## config.mk

```make
export PLATFORM = ihp-sg13g2
export DESIGN_NAME = alu_result_bcd
export DESIGN_NICKNAME = d
export VERILOG_FILES = /design/src/rtl/alu_pkg.sv /design/src/rtl/bcd_to_seg.sv /design/src/rtl/alu_result_bcd.sv
export SDC_FILE = /design/constraint.sdc
export NUM_CORES = 1
export LEC_CHECK = 0
export ABC_AREA = 1
export BUFFER_PORTS_ARGS = -buffer_cell sg13g2_buf_2
export CAP_MARGIN = 20
export CORE_MARGIN = 25
export CORE_UTILIZATION = 54
export CTS_BUF_LIST = sg13g2_buf_16
export DETAILED_ROUTE_END_ITERATION = 10
export PLACE_DENSITY_LB_ADDON = 0.05
export SLEW_MARGIN = 20
export SYNTH_ARGS = -nofsm -noshare
export SYNTH_HDL_FRONTEND = slang
export SYNTH_SLANG_ARGS = --single-unit
```

## constraint.sdc

```tcl
create_clock -name clk -period 1.15 [get_ports clk]
set_input_delay 0.1725 -clock clk [delete_from_list [all_inputs] [get_ports clk]]
set_output_delay 0.1725 -clock clk [all_outputs]
set_load 0.02 [all_outputs]
```

## src/rtl/alu_pkg.sv

```systemverilog
// Shared definitions for the ALU result display path: FSM states, 7-segment
// codes and the digit-count helper used to validate the DIGITS parameter.
package alu_pkg;

    typedef enum logic [1:0] {
        IDLE  = 2'd0,
        SHIFT = 2'd1,
        DONE  = 2'd2
    } conv_state_t;

    // Active-high segment patterns, bit order {g,f,e,d,c,b,a}
    localparam logic [6:0] SEG_0     = 7'h3F;
    localparam logic [6:0] SEG_1     = 7'h06;
    localparam logic [6:0] SEG_2     = 7'h5B;
    localparam logic [6:0] SEG_3     = 7'h4F;
    localparam logic [6:0] SEG_4     = 7'h66;
    localparam logic [6:0] SEG_5     = 7'h6D;
    localparam logic [6:0] SEG_6     = 7'h7D;
    localparam logic [6:0] SEG_7     = 7'h07;
    localparam logic [6:0] SEG_8     = 7'h7F;
    localparam logic [6:0] SEG_9     = 7'h6F;
    localparam logic [6:0] SEG_BLANK = 7'h00;

    // Smallest d with 10**d > 2**bits.
    function automatic int digits_needed(input int bits);
        longint lim_v;
        longint pow_v;
        int     d_v;
        lim_v = 64'sd1 <<< bits;
        pow_v = 64'sd1;
        d_v   = 0;
        for (int i = 0; i < 20; i++) begin
            if (pow_v <= lim_v) begin
                pow_v = pow_v * 64'sd10;
                d_v   = d_v + 1;
            end else begin
                pow_v = pow_v;
            end
        end
        return d_v;
    endfunction

endpackage

```

## src/rtl/bcd_to_seg.sv

```systemverilog
// One BCD digit to active-high 7-segment pattern; non-decimal codes go dark.
module bcd_to_seg
    import alu_pkg::*;
(
    input  logic [3:0] digit,
    output logic [6:0] seg
);

    // Digit decode
    always_comb begin
        seg = SEG_BLANK;
        case (digit)
            4'd0:    seg = SEG_0;
            4'd1:    seg = SEG_1;
            4'd2:    seg = SEG_2;
            4'd3:    seg = SEG_3;
            4'd4:    seg = SEG_4;
            4'd5:    seg = SEG_5;
            4'd6:    seg = SEG_6;
            4'd7:    seg = SEG_7;
            4'd8:    seg = SEG_8;
            4'd9:    seg = SEG_9;
            default: seg = SEG_BLANK;
        endcase
    end

endmodule

```

## src/rtl/alu_result_bcd.sv

```systemverilog
// Sequential double-dabble conversion of the ALU result to BCD plus 7-segment
// drive. Optional LEAD_ZERO_BLANK_EN blanks leading zero digits on seg only.
module alu_result_bcd
    import alu_pkg::*;
#(
    parameter int WIDTH  = 6,
    parameter int DIGITS = 4
) (
    input  logic                  clk,
    input  logic                  rst_n,
    input  logic                  start,
    input  logic [2*WIDTH-1:0]    value,
    input  logic                  ovf_in,
    output logic                  busy,
    output logic                  done,
    output logic [4*DIGITS-1:0]   bcd,
    output logic                  ovf,
    output logic [7*DIGITS-1:0]   seg
);

    localparam int VW = 2 * WIDTH;
    localparam int BW = 4 * DIGITS;
    localparam int CW = $clog2(VW + 1);

    if (DIGITS < digits_needed(VW)) begin : g_digits_check
        $error("alu_result_bcd: DIGITS too small for a %0d-bit result", VW);
    end

    conv_state_t    state_r;
    conv_state_t    next_s;
    logic [VW-1:0]  shreg_r;
    logic [BW-1:0]  scratch_r;
    logic [BW-1:0]  adj_s;
    logic [CW-1:0]  cnt_r;
    logic           ovf_q_r;
    logic           busy_r;
    logic           done_r;
    logic [BW-1:0]  bcd_r;
    logic           ovf_r;
    logic [7*DIGITS-1:0] raw_seg_s;
    logic [DIGITS-1:0]   blank_s;

    // Add-3 correction on every scratch digit of 5 or more (4-bit, carry dropped)
    always_comb begin
        adj_s = scratch_r;
        for (int i = 0; i < DIGITS; i++) begin
            if (scratch_r[4*i +: 4] >= 4'd5) begin
                adj_s[4*i +: 4] = scratch_r[4*i +: 4] + 4'd3;
            end else begin
                adj_s[4*i +: 4] = scratch_r[4*i +: 4];
            end
        end
    end

    // Next-state logic
    always_comb begin
        next_s = state_r;
        case (state_r)
            IDLE: begin
                if (start) begin
                    next_s = SHIFT;
                end else begin
                    next_s = IDLE;
                end
            end
            SHIFT: begin
                if (cnt_r == CW'(1)) begin
                    next_s = DONE;
                end else begin
                    next_s = SHIFT;
                end
            end
            DONE:    next_s = IDLE;
            default: next_s = IDLE;
        endcase
    end

    // State register and handshake flags
    always_ff @(posedge clk or negedge rst_n) begin
        if (!rst_n) begin
            state_r <= IDLE;
            busy_r  <= 1'b0;
            done_r  <= 1'b0;
        end else begin
            state_r <= next_s;
            busy_r  <= (next_s != IDLE);
            done_r  <= (state_r == DONE);
        end
    end

    // Conversion datapath and result registers
    always_ff @(posedge clk or negedge rst_n) begin
        if (!rst_n) begin
            shreg_r   <= '0;
            scratch_r <= '0;
            cnt_r     <= '0;
            ovf_q_r   <= 1'b0;
            bcd_r     <= '0;
            ovf_r     <= 1'b0;
        end else begin
            case (state_r)
                IDLE: begin
                    if (start) begin
                        shreg_r   <= value;
                        scratch_r <= '0;
                        cnt_r     <= CW'(VW);
                        ovf_q_r   <= ovf_in;
                    end else begin
                        shreg_r   <= shreg_r;
                    end
                end
                SHIFT: begin
                    {scratch_r, shreg_r} <= {adj_s[BW-2:0], shreg_r, 1'b0};
                    cnt_r                <= cnt_r - CW'(1);
                end
                DONE: begin
                    bcd_r <= scratch_r;
                    ovf_r <= ovf_q_r;
                end
                default: begin
                    shreg_r <= shreg_r;
                end
            endcase
        end
    end

    for (genvar g = 0; g < DIGITS; g++) begin : g_seg
        bcd_to_seg u_seg (
            .digit (bcd_r[4*g +: 4]),
            .seg   (raw_seg_s[7*g +: 7])
        );
    end

`ifdef LEAD_ZERO_BLANK_EN
    // Blank zero digits above the most significant nonzero digit; digit 0 always shown
    always_comb begin
        logic seen_s;
        seen_s  = 1'b0;
        blank_s = '0;
        for (int i = DIGITS - 1; i > 0; i--) begin
            if (bcd_r[4*i +: 4] != 4'd0) begin
                seen_s = 1'b1;
            end else begin
                seen_s = seen_s;
            end
            blank_s[i] = ~seen_s;
        end
    end
`else
    assign blank_s = '0;
`endif

    // Apply blanking mask to decoded segments
    always_comb begin
        seg = raw_seg_s;
        for (int i = 0; i < DIGITS; i++) begin
            if (blank_s[i]) begin
                seg[7*i +: 7] = SEG_BLANK;
            end else begin
                seg[7*i +: 7] = raw_seg_s[7*i +: 7];
            end
        end
    end

    assign busy = busy_r;
    assign done = done_r;
    assign bcd  = bcd_r;
    assign ovf  = ovf_r;

endmodule

```

Word-level counts from Yosys, hierarchy flattened
Memories as Yosys holds them, arrays and structs flattened.
Cells that the tools add are included.
Widths: inputs -> output; s select.

word-level totals
  bits in registers = 54
  ROM bits = 448
  input port bits = 16
  output and inout bits = 47
  logic and storage cells = 44
  memories = 4

cells by class
  add/sub/neg operators = 5
  magnitude comparators = 4
  equality and inequality tests = 4
  mux-type cells = 13
  reductions and logical operators = 5

memories
  name              words  bits a word  rd ports  clocked after Yosys merged registers in  write ports  RTL line          text
  (name not given)  16     7            1         0                                        0            bcd_to_seg.sv:12  case (digit)
  (name not given)  16     7            1         0                                        0            bcd_to_seg.sv:12
  (name not given)  16     7            1         0                                        0            bcd_to_seg.sv:12
  (name not given)  16     7            1         0                                        0            bcd_to_seg.sv:12

operator list
  kind                 count
  $pmux 16 s2          1
  $pmux 12 s2          1
  $ge 4x3->1 const B   4
  $mux 16              1
  $mux 4               4
  $add 4x2->4 const B  3
  $mux 12              1
  $pmux 4 s2           1
  $eq 4x1->1 const B   1
  $pmux 2 s2           1
  $reduce_and 2->1     2
  $reduce_bool 2->1    2
  $sub 4x1->4 const B  1
  $add 3x2->3 const B  1
  $mux 3               1
  $eq 2x1->1 const B   1
  $eq 2x2->1 const B   1
  $logic_not 2->1      1
  $mux 2               1
  $ne 2x2->1 const B   1
  $mux 1               1

Depth between registers and ports, before layout
Gate-level depths: netlist (run 1).

  word-level depth = 4
  mapped depth = 9
  depth with buffers taken out = 9

Modules after synthesis
A second synthesis (run 1) with hierarchy kept.

unflattened totals
  cells, all modules = 356
  area total of the unflattened synthesis = 5296.2 um2

by module, submodules not included
  module                           times used  cells an instance  area an instance (um2)  seq. area each (um2)
  alu_result_bcd                   1           256                4370.9                  2645.4
  bcd_to_seg (g_seg[0].u_seg ...)  2           27                 241.3                   0.0
  bcd_to_seg (g_seg[3].u_seg)      1           23                 223.2                   0.0
  bcd_to_seg (g_seg[1].u_seg)      1           23                 219.5                   0.0

Least setup slack after synthesis (run 1)
Ideal clock, no wire load.

  path type = flip-flop to output port
  from = register bcd_r[6] (netlist: bcd[6])
  to = output port seg[10]
  data arrival time = 717 ps
  data required time = 978 ps
  path slack = 260 ps
  cell stages (with the launch flop) = 7
  buffers on the path = 0
  path through = dfrbpq_1 inv_1 a21oi_1 nand2_1 inv_1 o21ai_1 nand2_1

on the way
  word-level cells in the longest chain between the ends = 1

RTL lines
  element                 RTL line               text
  start, declared         alu_result_bcd.sv:38   logic [BW-1:0] bcd_r;
  start signal, assigned  alu_result_bcd.sv:117  bcd_r <= scratch_r;
  $mem_v2 16x7            -
  end, declared           alu_result_bcd.sv:18   output logic [7*DIGITS-1:0] seg

Every way passes these cells.

Worst setup path in the final report (run 1)
  from = register bcd_r[1] (netlist: bcd[1])
  to = output port seg[1]

Same word-level chain as after synthesis.

==> reports/metrics.cfg, run 1 <==
[status]
outcome=finished, final reports clean

[hold_path]
worstHoldStart=ovf_in
hold_class=in -> reg
hold_path_depth=3
worstHoldEndpoint=ovf_q_r

[timing]
setup_slack_ns=0.0613
slew_violations=0
finalCriticalPeriod_ns=1.09
hold_viol_final=0
post-route-period-util_pct=94.7
drv_fanout=0
fmax_ghz=0.919
setup-violations-final=0
holdWs_ns=0.182
max_slew_margin_pct=91.8
tightest_slew_ns=0.205
skew_ns=0.00362

[floorplanning]
dieArea_um2=21800
die_w_um=148
start_util_pct=56.2
nWellTaps=0
ios=63
dieHeight_um=148
num_rows=25
core_um2=9160

[final_layout]
stdcell_count=454
drive_gt1_share_pct=22.0
antennaDiodeCount=0
syn_to_final_growth_pct=22.5
fillers=459
fin_nets=470
final_area_um2=6310

[grt]
track_usage_pct=5.99
grt_pass1_vias=2506
grt_max_degree=9
antenna_found_initial=0
grt_overflow=0
grt_pass1_wl_um=15000

[critical_path]
critPathArrivalTime_ns=0.92
reg2reg_slack_ns=0.24
worstReg2RegStart=state_r[0]
cp-start-kind=flip-flop
reg2reg_depth=5
crit_fanout=6
critPathCaptureType=output port
critPathKind=reg -> out
r2r-end=cnt_r[3]
cp.required_ns=0.98

[yosys]
yosysSeqAreaShare_pct=51.4
ys_ff_latch=54
synthCells=362
synth_warnings=1
syn_avg_cell_area_um2=14.2
syn_area_um2=5150
synth.net_count=378
ys_types=24

[drt]
wire_per_inst_um=21.2
routed.top_layer=Metal4
vias_per_cell=5.68
wl_um=9610
wl_metal3_um=4460
drtIter0Drc=116
drtPass1Iterations=4
route.detailed.drc=0
final_antenna_net_count=0
vias=2580
drt-metal2-wl_um=4960
metal4_length_um=187

[clock_tree]
htreeDepth=3
cts_root_buffer=buf_16
cts_max_path_buffers=2
cts.sinks=54
clock_latency_ns=0.16
tritoncts=built
numCtsBuffers=9
path_clk_slew_ns=0.02

[place]
place_inst=440
gp_congestion=0.533
place_ws_ns=0.195
place_area_um2=5800
dp_hpwl_um=7380
io_buffer_count=62

[power]
power.density_nw_per_um2=1290
vdd_drop_max_v=0.0381
p_total_mw=8.11
power_leakage_nw=216

[run]
maxCapViolCount=0

[repair_timing]
| action | CTS | global route |
|---|---|---|
| gates resized for setup | 0 | 13 |
| hold buffers | 0 | 0 |
| setup buffers | 0 | 3 |
| setup endpoints to repair | 0 | 19 |
| endpoints found under the hold margin | 0 | 0 |
[cell usage in the layout (no fill, tap or decap), types with 5 or more instances in the layout]
cell and count:
a21oi_1 13, a21oi_2 5, buf_1 23, buf_16 9, buf_2 62, dfrbpq_1 51, inv_1 41, inv_2 5
nand2_1 111, nand3_1 28, nor2_1 14, nor2_2 7, nor3_1 5, o21ai_1 55
[cells in the mapped netlist]
cell	n	area, um2
a21o_1	1	12.7
a21oi_1	17	154
a21oi_2	1	14.5
and2_1	1	9.07
buf_1	5	36.3
buf_2	1	9.07
buf_8	2	47.2
dfrbpq_1	54	2650
inv_1	41	223
inv_2	3	21.8
inv_4	3	32.7
nand2_1	111	806
nand2_2	1	10.9
nand3_1	28	254
nand3b_1	4	50.8
nor2_1	18	131
nor2_2	3	32.7
nor2b_1	1	9.07
nor3_1	5	45.4
nor4_1	1	10.9
nor4_2	1	21.8
o21ai_1	55	499
xnor2_1	4	58.1
xor2_1	1	14.5
[worst max path at each step]
stage	to	slack (ns)	start	cells past startpoint
6_report	seg[1]	0.06	bcd[1]	5
5_1_grt	seg[1]	-0.03	bcd[1]	5
4_1_cts	seg[3]	0.0009	bcd[2]	7
3_5_place_dp	seg[3]	0.20	bcd[2]	7
3_3_place_gp	seg[3]	0.23	bcd[2]	7
2_1_floorplan	seg[10]	0.26	bcd[6]	6
[state kept, by name, summed over array words and instances (netlist names)]
signal,count
busy,1
ovf_q_r,1
done,1
ovf,1
bcd,16
shreg_r,12
state_r,2
cnt_r,4
scratch_r,16
[cell type report]
type / count / area (um2) / share of cell area, %
Clock buffer: 9 / 408 / 6.47
Multi-Input combinational cell: 253 / 2170 / 34.4
Clock inverter: 2 / 10.9 / 0.173
Timing Repair Buffer: 89 / 787 / 12.5
Sequential cell: 54 / 2650 / 42.0
Inverter: 47 / 281 / 4.46
[logic make-up after synthesis]
kind of cell / count (synthesis) / synth area share, %
AND/OR/NAND/NOR: 174 / 26.8
AO/OA/AOI/OAI: 74 / 13.2
buffers and inverters: 55 / 7.19
flip-flops: 54 / 51.4
XOR/XNOR: 5 / 1.41
[routing by layer]
layer	vias up	track usage [%]
Metal5	-	0
Metal1	1399	-
Metal4	0	0.127
Metal2	1128	14.9
Metal3	53	9.55
[stage by stage]
stage	TNS, ns	utilization (%)
after floorplan	0	-
after global placement	0	63.3
after detailed placement	0	63.3
after CTS	0	67.9
after global routing	-0.0675	68.9
final	0	68.9
[critical path: stages (launching register included)]
cell,delay (ns)
dfrbpq_1,0.22
inv_1,0.11
nand3_1,0.15
buf_4,0.12
o21ai_1,0.04
buf_2,0.12
[power by group]
part	internal (mW)	switching, mW
Clock	1.14	0.515
Combinational	1.01	1.54
Sequential	3.52	0.390
Total	5.67	2.44
Power figures use the tool's default switching activity.
==> run 2, diff against run 1 <==
Clock period 1.15 ns to 1.33 ns, I/O delays scaled along.
==> reports/metrics.cfg, run 2 (synthesis gave the netlist of run 1 again) <==
[status]
outcome=finished, final reports clean

[timing]
tns_ns=0  ; unchanged
rsz0062_at_grt=no
finalCriticalPeriod_ns=1.20
slew_violations=0  ; unchanged
post-route-period-util_pct=90.5
hold_viol_final=0  ; unchanged
max_slew_margin_pct=90.8  ; -1.0 points
setup-violations-final=0  ; unchanged
tightest_slew_ns=0.230  ; +0.0254 ns
drv_fanout=0  ; unchanged
fmax_ghz=0.831
skew_ns=0.00137  ; -0.00225 ns

[drt]
vias=2560  ; -0.78%
route.detailed.drc=0  ; unchanged
wl_um=9410  ; -2.1%
final_antenna_net_count=0  ; unchanged
drtIter0Drc=145  ; +25%
drtPass1Iterations=4  ; unchanged
wire_per_inst_um=20.9  ; -1.2%
vias_per_cell=5.69  ; +0.11%

[critical_path]
cp_slowest_stage_delay_ns=0.22  ; about the same
worst-path-buf-inv=3  ; unchanged
critPathCaptureType=output port
cp.required_ns=1.13  ; +0.15 ns
crit_fanout=5  ; -1
slowest_stage=dfrbpq_1
cp-start-kind=flip-flop
cp_cell_sequence=inv_1, a21oi_1, nand2_1, inv_1, o21ai_1, nand2_1, buf_2
critPathKind=reg -> out
critPathArrivalTime_ns=1.00  ; +0.08 ns
path_delay_family=buffers and inverters

[floorplanning]
die_w_um=148  ; unchanged
num_rows=25  ; unchanged
dieHeight_um=148  ; unchanged
start_util_pct=56.2  ; unchanged
ios=63  ; unchanged
dieArea_um2=21800  ; unchanged
nWellTaps=0  ; unchanged
core_um2=9160  ; unchanged

[place]
io_buffer_count=62  ; unchanged
gp_congestion=0.535  ; +0.22%
dp_hpwl_um=7500  ; +1.5%

[power]
power_leakage_nw=217  ; +0.70%
vdd_drop_max_v=0.0195  ; -49%
p_total_mw=6.99  ; -14%
power.density_nw_per_um2=1120  ; -12%

[grt]
grt_pass1_vias=2450  ; -2.2%
grt_max_degree=9  ; unchanged
track_usage_pct=6.06  ; +0.069 points
grt_pass1_wl_um=15200  ; +1.6%
grt_overflow=0  ; unchanged
antenna_found_initial=0  ; unchanged

[run]
maxCapViolCount=0  ; unchanged

[final_layout]
antennaDiodeCount=0  ; unchanged
fin_nets=466  ; -0.85%
syn_to_final_growth_pct=20.7
mostFrequentLayoutCell=nand2_1
drive_gt1_share_pct=19.6  ; -2.5 points
mostFrequentLayoutCells=nand2_1 (111), buf_2 (67), o21ai_1 (55)

[clock_tree]
cts_root_buffer=buf_16
clock_latency_ns=0.16  ; about the same
cts_max_path_buffers=2  ; unchanged
cts.sinks=54  ; unchanged
path_clk_slew_ns=0.02  ; about the same
cts_setup_buffers=0  ; unchanged
htreeDepth=3  ; unchanged
tritoncts=built
numCtsBuffers=9  ; unchanged
cts-hold-fix-buffers=0  ; unchanged
ctsResizeCount=0  ; unchanged

[hold_path]
hold_class=in -> reg

run 2: cell types whose count changed in the layout (fill, tap and decap cells not counted), sizes merged:
cell  change
buf       -4
run 2: per-stage QoR:
stage | worst slack [ns] | cell area, um2 | util [%] | hold WS (ns) | instances
after global placement | 0.339 | 5800 | 63.2 | 0.280 | 439
after floorplan | 0.413 | 5150 | - | 0.263 | 362
after CTS | 0.117 | 6210 | 67.8 | 0.195 | 450
final | 0.127 | 6210 | 67.8 | 0.207 | 450
after detailed placement | 0.288 | 5800 | 63.2 | 0.287 | 439
after global routing | 0.0474 | 6210 | 67.8 | 0.209 | 450
run 2: final cells by class:
| class | count | area, um2 |
|---|---|---|
| fillers | 484 | 2950 |
| multi-input cells | 253 | 2130 |
| inverters | 47 | 278 |
| flip-flops and latches | 54 | 2650 |
| repair buffers | 85 | 738 |
| clock buffers | 9 | 408 |
| clock inverters | 2 | 10.9 |
run 2: where the power goes:
group | switching [mW] | internal [mW]
sequential | 0.333 | 3.04
combinational | 1.35 | 0.848
clock | 0.430 | 0.987
run 2: worst paths after layout:
kind	from	depth (start not counted)	to	slack (ns)
max in group asynchronous	rst_n	3	cnt_r[3]	0.65
worst min-delay path	ovf_in	3	ovf_q_r	0.21
worst max register to register	state_r[0]	6	shreg_r[6]	0.29
min in group asynchronous	rst_n	1	shreg_r[9]	0.27
worst max-delay path	bcd[10]	7	seg[17]	0.13
worst min register to register	ovf_q_r	2	ovf	0.30
run 2: worst min-delay path, delay by kind of cell:
| family | cells | cell delay (ns) |
|---|---|---|
| AOI/OAI and AO/OA | 1 | 0.04 |
| buffers and inverters | 1 | 0.06 |
| and+or+nand+nor | 1 | 0.03 |
run 2: routing by layer:
metal	share of wire [%]	up-vias	wire, um	global-route usage (%)
Metal2	53	1117	4960	15.9
Metal4	2.9	3	269	0
Metal1	-	1391	-	-
Metal3	44	49	4170	9.14
Metal5	0.13	-	12	0
==> run 3, diff against run 2 <==
Settings changed: ABC_AREA 1 to 0.
==> reports/metrics.cfg, run 3 <==
[clock_tree]
cts_max_path_buffers=2  ; unchanged
clock_latency_ns=0.16  ; about the same
cts_root_buffer=buf_16
cts_setup_buffers=0  ; unchanged
cts.sinks=54  ; unchanged
cts-hold-fix-buffers=0  ; unchanged
ctsResizeCount=0  ; unchanged
numCtsBuffers=9  ; unchanged
path_clk_slew_ns=0.02  ; about the same
tritoncts=built
htreeDepth=3  ; unchanged

[final_layout]
antennaDiodeCount=0  ; unchanged
syn_to_final_growth_pct=19.2
fillers=461  ; -4.8%
fin_nets=419  ; -10%
drive_gt1_share_pct=20.3  ; +0.79 points
mostFrequentLayoutCells=buf_2 (67), dfrbpq_1 (54), o21ai_1 (41)
mostFrequentLayoutCell=buf_2

[hold_path]
hold_class=in -> reg

[timing]
setup_slack_ns=0.213  ; +0.0864 ns
drv_fanout=0  ; unchanged
max_slew_margin_pct=91.2  ; +0.35 points
skew_ns=0.00154  ; +0.000171 ns
fmax_ghz=0.895  ; +7.7%
hold_viol_final=0  ; unchanged
rsz0062_at_grt=no
tightest_slew_ns=0.222  ; -0.00866 ns
tns_ns=0  ; unchanged
post-route-period-util_pct=84.0  ; -6.5 points
finalCriticalPeriod_ns=1.12  ; -0.0864 ns
setup-violations-final=0  ; unchanged
slew_violations=0  ; unchanged

[grt]
antenna_found_initial=0  ; unchanged
grt_pass1_vias=2387  ; -2.6%
track_usage_pct=5.84  ; -0.22 points
grt_max_degree=9  ; unchanged
grt_overflow=0  ; unchanged
grt_pass1_wl_um=14800  ; -2.5%

[floorplanning]
ios=63  ; unchanged
dieHeight_um=149  ; +1.2%
dieArea_um2=22300  ; +2.5%
core_um2=9340  ; +2.0%
die_w_um=149  ; +1.2%
start_util_pct=57.2  ; +0.97 points
num_rows=25  ; unchanged
nWellTaps=0  ; unchanged

[yosys]
synthMuxAreaShare_pct=12.9  ; +13 points
synth_top_area_share_pct=49.5  ; -1.8 points
ys_types=28  ; +17%
synthFlopType=dfrbpq_1
syn_avg_cell_area_um2=17.1  ; +20%
yosys.area_share.simple_pct=16.3  ; -11 points
synth_common_cells=dfrbpq_1 (54), o21ai_1 (41), mux2_1 (38)
synth_xor_area_share_pct=0.815  ; -0.59 points
ys_ff_latch=54  ; unchanged
synth_top_area_cell=dfrbpq_1
synth-compound-area-share_pct=14.1  ; +0.84 points
synth.net_count=328  ; -13%
synth_warnings=1  ; unchanged
synthTopCellsByArea=dfrbpq_1 (50%), mux2_1 (13%), o21ai_1 (7.0%)
yosysSeqAreaShare_pct=49.5  ; -1.8 points
synth_most_common_cell=dfrbpq_1
syn_area_um2=5340  ; +3.7%
synth_comb_area_leader=simple AND/OR/NAND/NOR gates
synthCells=312  ; -14%

[power]
power_frac_clock_pct=18.2  ; -2.1 points
p_switching_mw=2.42  ; +14%
vdd_drop_max_v=0.0147  ; -24%
seqPwrFrac_pct=44.6  ; -3.6 points
swShare_pct=30.8  ; +0.49 points
power.density_nw_per_um2=1230  ; +9.6%
p_int_mw=5.43  ; +11%
p_comb_share_pct=37.2  ; +5.7 points
power_leakage_nw=226  ; +4.1%

[critical_path]
cp-start-kind=flip-flop
crit_fanout=8  ; +3
critPathCaptureType=output port
critPathKind=reg -> out
critPathArrivalTime_ns=0.92  ; -0.08 ns
cp.required_ns=1.13  ; about the same

[drt]
drtPass1Iterations=4  ; unchanged
vias_per_cell=5.86  ; +3.1%
wire_per_inst_um=22.9  ; +9.6%
drtIter0Drc=97  ; -33%
route.detailed.drc=0  ; unchanged
final_antenna_net_count=0  ; unchanged
wl_um=9240  ; -1.9%
vias=2363  ; -7.7%

[place]
io_buffer_count=62  ; unchanged
gp_congestion=0.538  ; +0.64%
place_ws_ns=0.312  ; +0.0241 ns
dp_hpwl_um=7260  ; -3.2%

[status]
outcome=finished, final reports clean

[run]
maxCapViolCount=0  ; unchanged

==> run 3: cell types whose count changed after synthesis, sizes merged, moves of 5 or more <==
cell and delta:
nand3 -24, o21ai -14, nand2 -81, inv -22, nor2 +7, a22oi +13, mux2 +38, nor3 +5
or2 +9, nand2b +7
==> run 3: layout make-up <==
class,count,area [um2],share of cell area (%)
clock buffer,9,408,6.41
clock inverter,2,10.9,0.171
inverter,25,142,2.22
multi-input combinational,222,2350,37.0
sequential,54,2650,41.6
timing repair buffer,91,806,12.7
==> run 3: path summary, 6_finish.rpt <==
path	startpoint	end	slack, ns	cells past startpoint
max in group asynchronous	rst_n	scratch_r[6]	0.67	3
min in group asynchronous	rst_n	shreg_r[8]	0.27	1
worst max-delay path	bcd[3]	seg[0]	0.21	5
worst min-delay path	ovf_in	ovf_q_r	0.24	2
worst min register to register	shreg_r[11]	scratch_r[0]	0.31	2
worst max register to register	state_r[1]	shreg_r[4]	0.32	5
==> run 3: kinds of logic after synthesis <==
family,count (synthesis)
compound gates,78
xor+xnor,3
buf+inv,36
simple gates,103
flops,54
mux,38
==> run 3: power by group through the flow <==
stage / combinational, mW / clock [mW] / sequential (mW)
after detailed placement: 2.97 / 0 / 3.52
after global routing: 3.25 / 1.50 / 3.59
after global placement: 2.91 / 0 / 3.52
after CTS: 2.97 / 1.45 / 3.51
final: 2.92 / 1.43 / 3.50
after floorplan: 2.03 / 0 / 3.52
==> run 3: stage by stage <==
step | util, % | hold WS, ns | area [um2] | power, mW | std cells
after detailed placement | 63.6 | 0.303 | 5950 | 6.49 | 392
after global placement | 63.6 | 0.302 | 5950 | 6.43 | 392
after floorplan | - | 0.279 | 5340 | 5.56 | 312
after global routing | 68.1 | 0.236 | 6360 | 8.34 | 403
final | 68.1 | 0.238 | 6360 | 7.85 | 403
after CTS | 68.1 | 0.231 | 6360 | 7.93 | 403
==> run 3: per-layer routing <==
layer   wire length (um)  track usage [%]  vias up  part of all wire [%]
Metal4               153                0        0                   1.7
Metal1                 -                -     1301                     -
Metal3              4120             9.00       35                    45
Metal2              4970             15.0     1027                    54
Metal5                 0                0        -                     0
==> run 3: critical path, stage by stage (launching register included) <==
cell and delay (ns):
dfrbpq_1 0.23, inv_1 0.10, nand3b_1 0.12, a21oi_1 0.14, a21oi_1 0.05, buf_2 0.11
